## config.mk

```make
export PLATFORM = ihp-sg13g2
export DESIGN_NAME = fp_div_seq_core
export DESIGN_NICKNAME = d
export VERILOG_FILES = /design/src/rtl/fp_div_pkg.sv /design/src/rtl/fp_div_mant_step.sv /design/src/rtl/fp_div_seq_core.sv
export SDC_FILE = /design/constraint.sdc
export NUM_CORES = 1
export LEC_CHECK = 0
export BUFFER_PORTS_ARGS = -buffer_cell sg13g2_buf_2
export CAP_MARGIN = 15
export CORE_MARGIN = 20
export CORE_UTILIZATION = 55
export DETAILED_ROUTE_END_ITERATION = 10
export PLACE_DENSITY_LB_ADDON = 0.15
export SLEW_MARGIN = 40
export SYNTH_ARGS = -nofsm -noshare
export SYNTH_HDL_FRONTEND = slang
export SYNTH_SLANG_ARGS = --single-unit
```

## constraint.sdc

```tcl
create_clock -name clk -period 4.8 [get_ports clk]
set_input_delay 0.24 -clock clk [delete_from_list [all_inputs] [get_ports clk]]
set_output_delay 0.24 -clock clk [all_outputs]
set_load 0.01 [all_outputs]
```

## src/rtl/fp_div_pkg.sv

```systemverilog
// Shared constants and types for the sequential binary32 divider.
package fp_div_pkg;

    localparam int unsigned BIAS   = 127;
    localparam int unsigned EXP_W  = 8;
    localparam int unsigned MANT_W = 23;
    localparam int unsigned QBITS  = 26;

    localparam logic [31:0] QNAN    = 32'h7FC0_0000;
    localparam logic [31:0] POS_INF = 32'h7F80_0000;

    typedef enum logic [2:0] {
        IDLE    = 3'd0,
        SPECIAL = 3'd1,
        DIVIDE  = 3'd2,
        ROUND   = 3'd3,
        DONE    = 3'd4
    } state_e;

    typedef struct packed {
        logic invalid;
        logic div_zero;
        logic overflow;
        logic underflow;
        logic inexact;
    } flags_t;

endpackage

```

## src/rtl/fp_div_mant_step.sv

```systemverilog
// Combinational restoring-division step retiring BITS_PER_CYCLE quotient bits, MSB first.
module fp_div_mant_step
    import fp_div_pkg::*;
#(
    parameter int unsigned BITS_PER_CYCLE = 1
) (
    input  logic [MANT_W+1:0]         rem_i,
    input  logic [MANT_W:0]           div_i,
    output logic [MANT_W+1:0]         rem_o,
    output logic [BITS_PER_CYCLE-1:0] q_o
);

    logic [MANT_W+1:0] r_v;

    // After a subtract the remainder is below the divisor, so the left shift never drops a set bit.
    always_comb begin
        r_v = rem_i;
        q_o = '0;
        for (int unsigned i = 0; i < BITS_PER_CYCLE; i++) begin
            if (r_v >= {1'b0, div_i}) begin
                r_v = r_v - {1'b0, div_i};
                q_o[BITS_PER_CYCLE-1-i] = 1'b1;
            end
            r_v = {r_v[MANT_W:0], 1'b0};
        end
        rem_o = r_v;
    end

endmodule

```

## src/rtl/fp_div_seq_core.sv

```systemverilog
// Multi-cycle binary32 divider: one-cycle special-case resolution, otherwise
// restoring mantissa division followed by round-to-nearest-even.
module fp_div_seq_core
    import fp_div_pkg::*;
#(
    parameter int unsigned BITS_PER_CYCLE = 1,
    parameter logic [31:0] QNAN_VALUE     = QNAN
) (
    input  logic        clk,
    input  logic        rst,
    input  logic        in_valid,
    output logic        in_ready,
    input  logic [31:0] a,
    input  logic [31:0] b,
    input  logic        a_zero,
    input  logic        b_zero,
    input  logic        a_inf,
    input  logic        b_inf,
    input  logic        a_nan,
    input  logic        b_nan,
    input  logic        a_denormal,
    input  logic        b_denormal,
    input  logic        res_sign,
    output logic        out_valid,
    input  logic        out_ready,
    output logic [31:0] result,
    output logic        flg_invalid,
    output logic        flg_div_zero,
    output logic        flg_overflow,
    output logic        flg_underflow,
    output logic        flg_inexact
);

    localparam int unsigned NCYC  = (QBITS + BITS_PER_CYCLE - 1) / BITS_PER_CYCLE;
    localparam int unsigned CNT_W = $clog2(NCYC + 1);

    state_e                  state_q, state_d;
    logic [CNT_W-1:0]        cnt_q, cnt_d;
    logic [MANT_W+1:0]       rem_q, rem_d;
    logic [MANT_W:0]         div_q, div_d;
    logic [QBITS-1:0]        quo_q, quo_d;
    logic signed [9:0]       exp_q, exp_d;
    logic                    sign_q, sign_d;
    logic [31:0]             res_q, res_d;
    flags_t                  flg_q, flg_d;
    logic [31:0]             pres_q, pres_d;
    flags_t                  pflg_q, pflg_d;

    logic [MANT_W+1:0]       step_rem;
    logic [BITS_PER_CYCLE-1:0] step_q;

    fp_div_mant_step #(
        .BITS_PER_CYCLE(BITS_PER_CYCLE)
    ) u_step (
        .rem_i(rem_q),
        .div_i(div_q),
        .rem_o(step_rem),
        .q_o  (step_q)
    );

    // Denormal operands are flushed, so they join the zero class.
    logic a_zc, b_zc, is_special;
    logic [31:0] spec_res;
    flags_t      spec_flg;

    assign a_zc       = a_zero | a_denormal;
    assign b_zc       = b_zero | b_denormal;
    assign is_special = a_nan | b_nan | a_inf | b_inf | a_zc | b_zc;

    always_comb begin
        spec_res = '0;
        spec_flg = '0;
        if (a_nan || b_nan) begin
            spec_res         = QNAN_VALUE;
            spec_flg.invalid = (a_nan & ~a[22]) | (b_nan & ~b[22]);
        end else if ((a_inf && b_inf) || (a_zc && b_zc)) begin
            spec_res         = QNAN_VALUE;
            spec_flg.invalid = 1'b1;
        end else if (a_inf) begin
            spec_res = {res_sign, POS_INF[30:0]};
        end else if (b_inf || a_zc) begin
            spec_res = {res_sign, 31'd0};
        end else begin
            spec_res          = {res_sign, POS_INF[30:0]};
            spec_flg.div_zero = 1'b1;
        end
    end

    logic [MANT_W:0]   ma, mb;
    logic              a_lt;
    logic [MANT_W+1:0] rem_init;
    logic [9:0]        exp_init;

    assign ma       = {1'b1, a[MANT_W-1:0]};
    assign mb       = {1'b1, b[MANT_W-1:0]};
    assign a_lt     = ma < mb;
    assign rem_init = a_lt ? {ma, 1'b0} : {1'b0, ma};
    assign exp_init = {2'b00, a[30:23]} - {2'b00, b[30:23]} + 10'(BIAS) - {9'd0, a_lt};

    // Quotient layout: [25:2] mantissa incl. hidden bit, [1] guard, [0] round.
    logic [MANT_W:0]   mant24;
    logic              g_bit, r_bit, s_bit, rnd_up;
    logic [MANT_W+1:0] mant_r;
    logic signed [9:0] exp_f;
    logic [31:0]       rnd_res;
    flags_t            rnd_flg;

    always_comb begin
        mant24  = quo_q[QBITS-1:2];
        g_bit   = quo_q[1];
        r_bit   = quo_q[0];
        s_bit   = |rem_q;
        rnd_up  = g_bit & (r_bit | s_bit | mant24[0]);
        mant_r  = {1'b0, mant24} + {{(MANT_W+1){1'b0}}, rnd_up};
        exp_f   = exp_q + {9'd0, mant_r[MANT_W+1]};
        rnd_flg = '0;
        rnd_flg.inexact = g_bit | r_bit | s_bit;
        if (exp_f >= 10'sd255) begin
            rnd_res          = {sign_q, POS_INF[30:0]};
            rnd_flg.overflow = 1'b1;
            rnd_flg.inexact  = 1'b1;
        end else if (exp_f <= 10'sd0) begin
            rnd_res           = {sign_q, 31'd0};
            rnd_flg.underflow = 1'b1;
            rnd_flg.inexact   = 1'b1;
        end else begin
            rnd_res = {sign_q, exp_f[EXP_W-1:0], mant_r[MANT_W-1:0]};
        end
    end

    always_comb begin
        state_d = state_q;
        cnt_d   = cnt_q;
        rem_d   = rem_q;
        div_d   = div_q;
        quo_d   = quo_q;
        exp_d   = exp_q;
        sign_d  = sign_q;
        res_d   = res_q;
        flg_d   = flg_q;
        pres_d  = pres_q;
        pflg_d  = pflg_q;
        case (state_q)
            IDLE: begin
                if (in_valid) begin
                    if (is_special) begin
                        pres_d  = spec_res;
                        pflg_d  = spec_flg;
                        state_d = SPECIAL;
                    end else begin
                        rem_d   = rem_init;
                        div_d   = mb;
                        quo_d   = '0;
                        exp_d   = exp_init;
                        sign_d  = res_sign;
                        cnt_d   = '0;
                        state_d = DIVIDE;
                    end
                end
            end
            SPECIAL: begin
                res_d   = pres_q;
                flg_d   = pflg_q;
                state_d = DONE;
            end
            DIVIDE: begin
                rem_d = step_rem;
                quo_d = {quo_q[QBITS-1-BITS_PER_CYCLE:0], step_q};
                cnt_d = cnt_q + 1'b1;
                if (cnt_q == CNT_W'(NCYC - 1)) state_d = ROUND;
            end
            ROUND: begin
                res_d   = rnd_res;
                flg_d   = rnd_flg;
                state_d = DONE;
            end
            DONE: begin
                if (out_ready) begin
                    res_d   = '0;
                    flg_d   = '0;
                    state_d = IDLE;
                end
            end
            default: state_d = IDLE;
        endcase
    end

    always_ff @(posedge clk) begin
        if (rst) begin
            state_q <= IDLE;
            cnt_q   <= '0;
            rem_q   <= '0;
            div_q   <= '0;
            quo_q   <= '0;
            exp_q   <= '0;
            sign_q  <= 1'b0;
            res_q   <= '0;
            flg_q   <= '0;
            pres_q  <= '0;
            pflg_q  <= '0;
        end else begin
            state_q <= state_d;
            cnt_q   <= cnt_d;
            rem_q   <= rem_d;
            div_q   <= div_d;
            quo_q   <= quo_d;
            exp_q   <= exp_d;
            sign_q  <= sign_d;
            res_q   <= res_d;
            flg_q   <= flg_d;
            pres_q  <= pres_d;
            pflg_q  <= pflg_d;
        end
    end

    assign in_ready      = (state_q == IDLE);
    assign out_valid     = (state_q == DONE);
    assign result        = res_q;
    assign flg_invalid   = flg_q.invalid;
    assign flg_div_zero  = flg_q.div_zero;
    assign flg_overflow  = flg_q.overflow;
    assign flg_underflow = flg_q.underflow;
    assign flg_inexact   = flg_q.inexact;

    // Operand signs arrive pre-combined as res_sign; bit 23 of the rounded mantissa is the hidden one.
    logic unused_bits;
    assign unused_bits = ^{a[31], b[31], mant_r[MANT_W]};

endmodule

```

; Word level (Yosys, flattened, before mapping)
; Cells that the tools add are included.
[word_totals]
regBits = 165
latch_bits = 0
mem_bits_rw = 0
mem_bits_ro = 0
n_memories = 0
[classes]
addsub = 7
multipliers = 0
div_mod_pow = 0
n_lt_le_gt_ge = 4
n_eq_ne = 9
n_shift = 0
mux = 37
bitwise = 18
n_reduce_logical = 15
[op_table]
columns = op, count
row1 = $mux W31, 4
row2 = $mux W32, 3
row3 = $pmux W32 S3, 1
row4 = $mux W25, 3
row5 = $mux W26, 2
row6 = $pmux W26 S2, 1
row7 = $pmux W25 S2, 1
row8 = $add A24 B1 Y25, 1
row9 = $ge A25 B24 Y1, 1
row10 = $reduce_or A25 Y1, 1
row11 = $lt A24 B24 Y1, 1
row12 = $mux W24, 1
row13 = $sub A24 B24 Y24, 1
row14 = $mux W5, 3
row15 = $pmux W5 S3, 1
row16 = $or A1 B1 Y1, 12
row17 = $pmux W3 S4, 1
row18 = $reduce_and A3 Y1, 4
row19 = $add A10 B1 Y10, 1
row20 = $add A9 B8 Y10 const B, 1
row21 = $ge A10 B9 Y1 const B, 1
row22 = $le A10 B1 Y1 const B, 1
row23 = $mux W1, 10
row24 = $pmux W5 S2, 1
row25 = other kinds (20), 33

; Longest topological paths before layout
; Gate-level depths: netlist of run 1.
[logic_depth]
ltp_word = 10
mapped_depth = 15
mapped_depth_nobuf = 11

; Modules after synthesis
; A second synthesis of run 1 with hierarchy kept.
[hier_totals]
hier_cells = 1286
area_unflattened_um2 = 17581.0
[by_module_without_submodules]
columns = module, instances, cells_per_inst, area_each_um2, seq_area_each_um2
row1 = fp_div_seq_core, 1, 1024, 14865.1, 6662.5
row2 = fp_div_mant_step, 1, 262, 2716.0, 0.0

; Worst setup path before layout of run 1
; Ideal clock, no wire load.
[synth_path]
path_kind = flip-flop to flip-flop
from = register quo_q[2]
to = register res_q[29] (netlist: result[29])
setup_time_ns = 0.139
arrival_ns = 2.083
slack_ns = 2.579
stages_incl_launch_ff = 15
path_buffers = 3
path_cell_list = dfrbpq_1 -> buf_8 -> and4_1 -> buf_4 -> and4_2 -> nand4_1 -> nor3_2 -> and4_1 -> and2_2 -> buf_8 -> and2_2 -> and2_2 -> xnor2_1 -> nand4_1 -> a221oi_1
[synth_between]
elab_chain_len = 8
elab_cells_between_ends = 9
classes_between = 2 x add/sub / 2 x order compare / 3 x mux / 2 x bitwise
[synth_rtl]
columns = item, line
row1 = start: declaration, fp_div_seq_core.sv:41  ; logic [QBITS-1:0] quo_q, quo_d;
row2 = start signal: assignment, fp_div_seq_core.sv:206  ; quo_q <= quo_d;
row3 = $or A1 B1 Y1, fp_div_seq_core.sv:113  ; rnd_up = g_bit & (r_bit | s_bit | mant24[0]);
row4 = $and A1 B1 Y1, fp_div_seq_core.sv:113
row5 = $add A24 B1 Y25 *, fp_div_seq_core.sv:114  ; mant_r = {1'b0, mant24} + {{(MANT_W+1){1'b0}}, rnd_up};
row6 = $add A10 B1 Y10 *, fp_div_seq_core.sv:115  ; exp_f = exp_q + {9'd0, mant_r[MANT_W+1]};
row7 = $le A10 B1 Y1, fp_div_seq_core.sv:122  ; end else if (exp_f <= 10'sd0) begin
row8 = $mux W31, fp_div_seq_core.sv:122
row9 = $mux W31 *, fp_div_seq_core.sv:118  ; if (exp_f >= 10'sd255) begin
row10 = $pmux W32 S3 *, fp_div_seq_core.sv:143  ; case (state_q)
row11 = end signal: assignment, fp_div_seq_core.sv:209  ; res_q <= res_d;
row12 = end: declaration, fp_div_seq_core.sv:44  ; logic [31:0] res_q, res_d;
; Mark *: on every way between the ends. The rest lies on a longest branch, timed or not.
; A chain may end at the register's enable or synchronous reset.

; Worst setup path in the final report of run 1
[layout_path]
from = register rem_q[0]
to = register rem_q[10]
[layout_between]
elab_chain_len = 3
elab_cells_between_ends = 4
classes_between = 1 x add/sub / 1 x order compare / 2 x mux
[layout_rtl]
columns = item, line
row1 = start: declaration, fp_div_seq_core.sv:39  ; logic [MANT_W+1:0] rem_q, rem_d;
row2 = start signal: assignment, fp_div_seq_core.sv:204  ; rem_q <= rem_d;
row3 = $sub A24 B24 Y24 / $ge A25 B24 Y1 (equally long branches), "fp_div_mant_step.sv:21, fp_div_mant_step.sv:20"
row4 = $mux W24 *, fp_div_mant_step.sv:20  ; if (r_v >= {1'b0, div_i}) begin
row5 = $pmux W25 S2 *, fp_div_seq_core.sv:143
; Marked as above.

==> key figures, run 1 <==
Yosys
  • Largest area contributor in the netlist: dfrbpq_1
  • Largest family of logic cells by synthesized area: simple AND/OR/NAND/NOR gates
  • Post-synth top flop: dfrbpq_1
  • Synth area leaders: dfrbpq_1 38%, nand2_1 7.3%, a21oi_1 6.2%
  • Synthesized area: roughly 18000 um^2
  • Count leader, synth: nand2_1
  • Compound-Gate Fraction of Synth Area: approximately 18%
  • Count of cell types in the netlist: 36
  • Synthesized instance count: 1320
  • Yosys top cell area share: ~38%
  • Warnings, synthesis: 1
  • Post-synthesis sequential area ratio: between 30% and 40%
  • Syn_area_per_cell: ~13 um^2
  • XOR/XNOR Fraction of Synth Area: under 10%
  • Simple-Gate Fraction of Synth Area: 29.6%
  • Yosys reg bits: about 140
  • Multiplexer area fraction after synthesis: 0.411%
  • Top cells by count, synth: 178 x nand2_1, 136 x dfrbpq_1, 121 x a21oi_1

STA
  • Final worst slack: 1.99 ns
  • Min Clock Period, post-route: approximately 2.8 ns
  • Max-fanout violation count: 1
  • Total Neg Setup Slack: 0 ns
  • Period utilisation layout: between 50% and 60%
  • Final hold viol count: 0
  • Relative slew slack: slightly below 80%
  • Unrepaired setup endpoints after global routing: false
  • Worst-Margin Slew: 0.552 ns
  • Pins Over Slew Limit: 0
  • Final setup violation count: 0
  • Final Skew: roughly 0.0062 ns
  • FMAX: between 300 and 400 MHz

Status
  • Failing checks: max-fanout violations
  • Run status: complete, but fails checks

Floorplanning
  • Core Area: slightly above 30000 um^2
  • Die X: 219 um
  • Starting Density: a little under three fifths
  • IO Pins: ~120
  • Overall die area: approximately 48000 um^2
  • Die Ht: roughly 220 um
  • Std-Cell Rows: 46
  • Tapcells: 0

Clock tree
  • CTS resizes: 0
  • Sink Count: 136
  • Clock root buffer: buf_8
  • TritonCTS clock tree: built
  • Reg clk slew, reported paths: 0.03 ns
  • Hold-fix buffers, CTS: 0
  • CTS Buf Count: between 40 and 50
  • Setup Fix Bufs, Post-CTS: 0
  • Clock Path Buffers: 3
  • Worst skew pair latency: between 0.3 and 0.4 ns
  • H-tree depth: 5

Drt
  • Wire length on Metal3: 16800 um
  • DRC violations left: 0
  • Via count: 9506
  • DRT Wirelength: ~37000 um
  • Pre-antenna DRT Iters: 5
  • Routed Antenna Nets: 0
  • Wire per inst: between 20 and 25 um
  • Initial drt markers: roughly 430
  • Metal4 WL: 1070 um
  • Vias per cell: approximately 6
  • Wire length on Metal2: about 19000 um

Placed design
  • Placed inst area: 19300 um^2
  • Placed insts: around 1500
  • Port bufs: 113
  • Post-DP HPWL: ~28000 um
  • RePlAce Congestion: 0.561
  • Dpl ws: 2.02 ns

Setup path
  • Critical path class: reg -> reg
  • Critical Path Sink Type: register
  • CP max FO: 8
  • WP data arrival: about 3.0 ns
  • WP data required: approximately 5 ns
  • CP Launch Type: register

Final layout
  • Share of cells above drive strength 1: 10.7%
  • Final instance area: 20900 um^2
  • Final std cells w/o fill: about 1600
  • Layout fillers: roughly 1700
  • N_diodes: 0
  • P&R area growth vs syn: 18.0%
  • Nets: about 1700

Global route
  • Largest net degree at the start of global routing: 17
  • Antenna violations before repair: 0
  • First-pass GRT wire length: a little under 60000 um
  • Vias in the first global route: 9562
  • Tot GR Track Use: a little over 10%
  • GRT overflow: 0

Power and ir drop
  • Pleak: 0.732 uW
  • Highest ir drop seen on vdd: between 2 and 3 mV
  • Pwr Density: about 150 nW/um^2

Min path
  • Hold crit path type: in -> reg

Job
  • Max-cap violations: 0
==> cells in the final DEF, fill, tap and decap left out, types with 22 or more instances in the layout <==
master | synthesis | routed
nor2_1 | 73 | 73
nand3_1 | 75 | 75
xor2_1 | 28 | 28
nor3_1 | 52 | 52
nand2_1 | 178 | 178
buf_2 | 6 | 113
o21ai_1 | 113 | 113
nand2b_1 | 61 | 61
nand4_1 | 28 | 28
a21oi_1 | 121 | 121
nor4_1 | 22 | 22
xnor2_1 | 52 | 52
tiehi | 1 | 136
dfrbpq_1 | 136 | 136
inv_1 | 70 | 78
buf_1 | 106 | 85
buf_8 | 5 | 33
a221oi_1 | 47 | 47
nor2b_1 | 39 | 39
==> state kept, by name, summed over array words and instances, names as in the netlist, 2 cells and up <==
signal   flops
result      32
state_q      3
cnt_q        5
pflg_q       2
pres_q       3
quo_q       26
rem_q       25
exp_q       10
div_q       24
==> final timing paths <==
check	start	end	slack [ns]	cells past startpoint
setup / recovery	rem_q[0]$_SDFFE_PP0P_	rem_q[10]$_SDFFE_PP0P_	1.99	13
setup reg to reg	rem_q[0]$_SDFFE_PP0P_	rem_q[10]$_SDFFE_PP0P_	1.99	13
hold / removal	b[0]	div_q[0]$_SDFFE_PP0P_	0.05	3
hold reg to reg	result[16]$_SDFFE_PP0P_	result[16]$_SDFFE_PP0P_	0.28	2
==> kinds of logic after synthesis <==
logic type	count (synthesis)
and+or+nand+nor	597
other	1
DFF	136
buffers and inverters	190
xor gates and xnor gates	80
AOI/OAI and AO/OA	312
muxes	4
==> power by group <==
group / switching [uW] / internal, uW / total (uW)
logic: 141 / 82.4 / 224
registers: 6.70 / 1560 / 1570
clock network: 424 / 992 / 1420
==> layout make-up <==
cell class	count	area, um^2	area share [%]
Clock buffer	49	1500	7.21
Multi-Input combinational cell	993	9640	46.2
Clock inverter	8	43.5	0.209
Timing Repair Buffer	198	1640	7.87
Tie cell	136	987	4.73
Sequential cell	136	6660	31.9
Inverter	70	381	1.83
==> critical path: stages, from the launching register on <==
cell,delay [ns]
dfrbpq_1,0.23
nor2b_1,0.10
a221oi_1,0.24
o21ai_1,0.13
a21o_1,0.15
a221oi_1,0.36
o21ai_1,0.26
nand3_1,0.10
a21oi_1,0.24
buf_1,0.22
nor2_2,0.16
buf_1,0.21
a21oi_1,0.10
nor4_1,0.15
==> metrics by stage <==
stage,total power [uW],utilization [%],hold slack [ns]
floorplan,1720,-,0.270
global placement,1790,62.0,0.272
detailed placement,1800,62.0,0.277
CTS,3220,67.0,0.0323
global route,3310,67.0,0.0407
finish,3210,67.0,0.0548
==> per-layer routing <==
layer	up-vias	track usage, %	share of wire [%]
Metal1	5038	-	-
Metal2	4249	24.3	51
Metal3	208	16.9	46
Metal5	-	0	0.11
Metal4	11	0.101	2.9
Power figures use the tool's default switching activity.
==> inputs of run 2 (changes only) <==
==> constraint.sdc (replaced) <==
create_clock -name clk -period 2.3 [get_ports clk]
set_input_delay 0.115 -clock clk [delete_from_list [all_inputs] [get_ports clk]]
set_output_delay 0.115 -clock clk [all_outputs]
set_load 0.01 [all_outputs]
==> run 2 against run 1 <==
  * The flow still finishes with violations (max-fanout violations)
  * Via count is 4.7% higher
  * Power increased by 110%
  * Non-clock buffer count grew 94
  * Largest cell class unchanged
  * Combinational power is 140% higher
  * Clock power increased by 110%
  * Utilization is 3.7 points higher
  * Register-to-register slack got worse by 1.9 ns
  * Cell area grew 5.6%
  * Fmax up 28%
==> key figures, run 2 (synthesis results as in run 1) <==
Drt
  • Initial drt markers: 477 (was 434)
  • Vias per cell: 5.91 (was 5.98)
  • Pre-antenna DRT Iters: 5 (unchanged)
  • DRT Wirelength: 38400 um (was 36500 um)
  • Routed Antenna Nets: 0 (unchanged)
  • Via count: 9951 (was 9506)
  • Wire per inst: 22.8 um (was 23.0 um)
  • DRC violations left: 0 (unchanged)

Floorplanning
  • Die X: 219 um (unchanged)
  • Tapcells: 0 (unchanged)
  • IO Pins: 116 (unchanged)
  • Core Area: 31100 um^2 (unchanged)
  • Std-Cell Rows: 46 (unchanged)
  • Die Ht: 219 um (unchanged)
  • Starting Density: 56.8% (unchanged)
  • Overall die area: 48100 um^2 (unchanged)

Clock tree
  • Worst skew pair latency: 0.37 ns (about the same)
  • Sink Count: 136 (unchanged)
  • Clock root buffer: buf_8 (unchanged)
  • Reg clk slew, reported paths: 0.02 ns (was 0.03 ns)
  • H-tree depth: 5 (unchanged)
  • CTS Buf Count: 49 (unchanged)
  • TritonCTS clock tree: built (unchanged)
  • Clock Path Buffers: 3 (unchanged)

STA
  • Final Hold Slack: 0.0307 ns (was 0.0548 ns)
  • Max-fanout violation count: 1 (unchanged)
  • Final hold viol count: 0 (unchanged)
  • Final Skew: 0.0113 ns (was 0.00625 ns)
  • Relative slew slack: 85.1% (was 78.0%)
  • Worst-Margin Slew: 0.373 ns (was 0.552 ns)
  • Period utilisation layout: 95.2% (was 58.5%)
  • FMAX: 457 MHz (was 356 MHz)
  • Final setup violation count: 0 (unchanged)
  • Pins Over Slew Limit: 0 (unchanged)
  • Min Clock Period, post-route: 2.19 ns (was 2.81 ns)

Power and ir drop
  • Pwr Density: 306 nW/um^2 (was 154 nW/um^2)
  • Pleak: 0.690 uW (was 0.732 uW)
  • Highest ir drop seen on vdd: 5.99 mV (was 2.56 mV)

Final layout
  • P&R area growth vs syn: 24.6% (was 18.0%)
  • Most frequent cells in the layout: 178 x nand2_1, 136 x dfrbpq_1, 136 x tiehi (unchanged)
  • Reg area: 6660 um^2 (unchanged)
  • Final instance area: 22000 um^2 (was 20900 um^2)
  • Largest register FFs: 32 (unchanged)
  • N_diodes: 0 (unchanged)
  • Nets: 1755 (was 1661)
  • Commonest non-fill, non-tap cell in the layout: nand2_1 (unchanged)
  • Multi-input gate area: 9700 um^2 (was 9640 um^2)
  • Share of cells above drive strength 1: 12.4% (was 10.7%)
  • Final core occ: 70.8% (was 67.0%)
  • Layout fillers: 1565 (was 1696)

Setup path
  • CP max FO: 8 (unchanged)
  • Critical Path Sink Type: register (unchanged)
  • WP data arrival: 2.40 ns (was 3.03 ns)
  • CP Launch Type: register (unchanged)
  • Critical path class: reg -> reg (unchanged)
  • WP data required: 2.51 ns (was 5.02 ns)

Global route
  • Antenna violations before repair: 0 (unchanged)
  • Largest net degree at the start of global routing: 17 (unchanged)
  • Vias in the first global route: 9827 (was 9562)
  • Tot GR Track Use: 10.5% (was 10.1%)
  • GRT overflow: 0 (unchanged)
  • First-pass GRT wire length: 60600 um (was 58600 um)

Placed design
  • RePlAce Congestion: 0.561 (about the same)
  • Post-DP HPWL: 29500 um (was 28400 um)
  • Placed inst area: 19700 um^2 (was 19300 um^2)
  • Port bufs: 113 (unchanged)

Status
  • Failing checks: max-fanout violations (unchanged)
  • Run status: complete, but fails checks (unchanged)

Job
  • Max-cap violations: 0 (unchanged)

Min path
  • Hold crit path type: in -> reg (unchanged)
run 2: worst paths after layout:
path | depth (start not counted) | start | slack, ns | endpoint
hold reg to reg | 2 | result[7]$_SDFFE_PP0P_ | 0.28 | result[7]$_SDFFE_PP0P_
hold / removal | 4 | a[30] | 0.03 | exp_q[9]$_SDFFE_PP0P_
setup / recovery | 15 | rem_q[13]$_SDFFE_PP0P_ | 0.11 | rem_q[21]$_SDFFE_PP0P_
setup reg to reg | 15 | rem_q[13]$_SDFFE_PP0P_ | 0.11 | rem_q[21]$_SDFFE_PP0P_
run 2: power by group:
part	switching, uW	internal [uW]
registers	14.2	3250
clock network	884	2070
logic	309	220
run 2: what timing repair did:
item | CTS | global route
resized for setup | 0 | 12
setup buffers | 2 | 18
setup endpoints to repair | 1 | 52
pin swaps | 1 | 12
hold endpoints to repair | 37 | 0
hold buffers | 33 | 0
run 2: layout make-up:
type | instances | area share (%)
multi-input combinational | 993 | 44.0
sequential | 136 | 30.2
timing repair buffer | 292 | 12.5
clock buffer | 49 | 6.83
tie | 136 | 4.48
inverter | 70 | 1.73
clock inverter | 8 | 0.198
run 2: worst max-delay path: stages, from the launching register on:
cell      delay, ns
dfrbpq_1       0.17
buf_1          0.10
nor2b_1        0.10
a22oi_1        0.09
nand2_1        0.14
a221oi_1       0.22
nor3_2         0.10
a22oi_1        0.20
buf_1          0.13
nand3_1        0.12
nand3_1        0.08
buf_4          0.14
nor2_2         0.05
buf_1          0.11
a21o_1         0.13
a221oi_1       0.15
run 2: metal layers:
layer   vias up  routed length [um]  GRT usage (%)
Metal2     4471               19700           25.8
Metal5        -                   0              0
Metal1     5246                   -              -
Metal3      234               17400           17.1
Metal4        0                1250              0
run 2: metrics by stage:
step                power, uW  std cells  setup WS (ns)  setup TNS (ns)
floorplan                3590       1455         0.0785               0
CTS                      6760       1666        0.00730               0
detailed placement       3770       1574       -0.00766        -0.00766
global route             6950       1684        -0.0535         -0.0867
finish                   6750       1684          0.110               0
global placement         3760       1574         0.0329               0
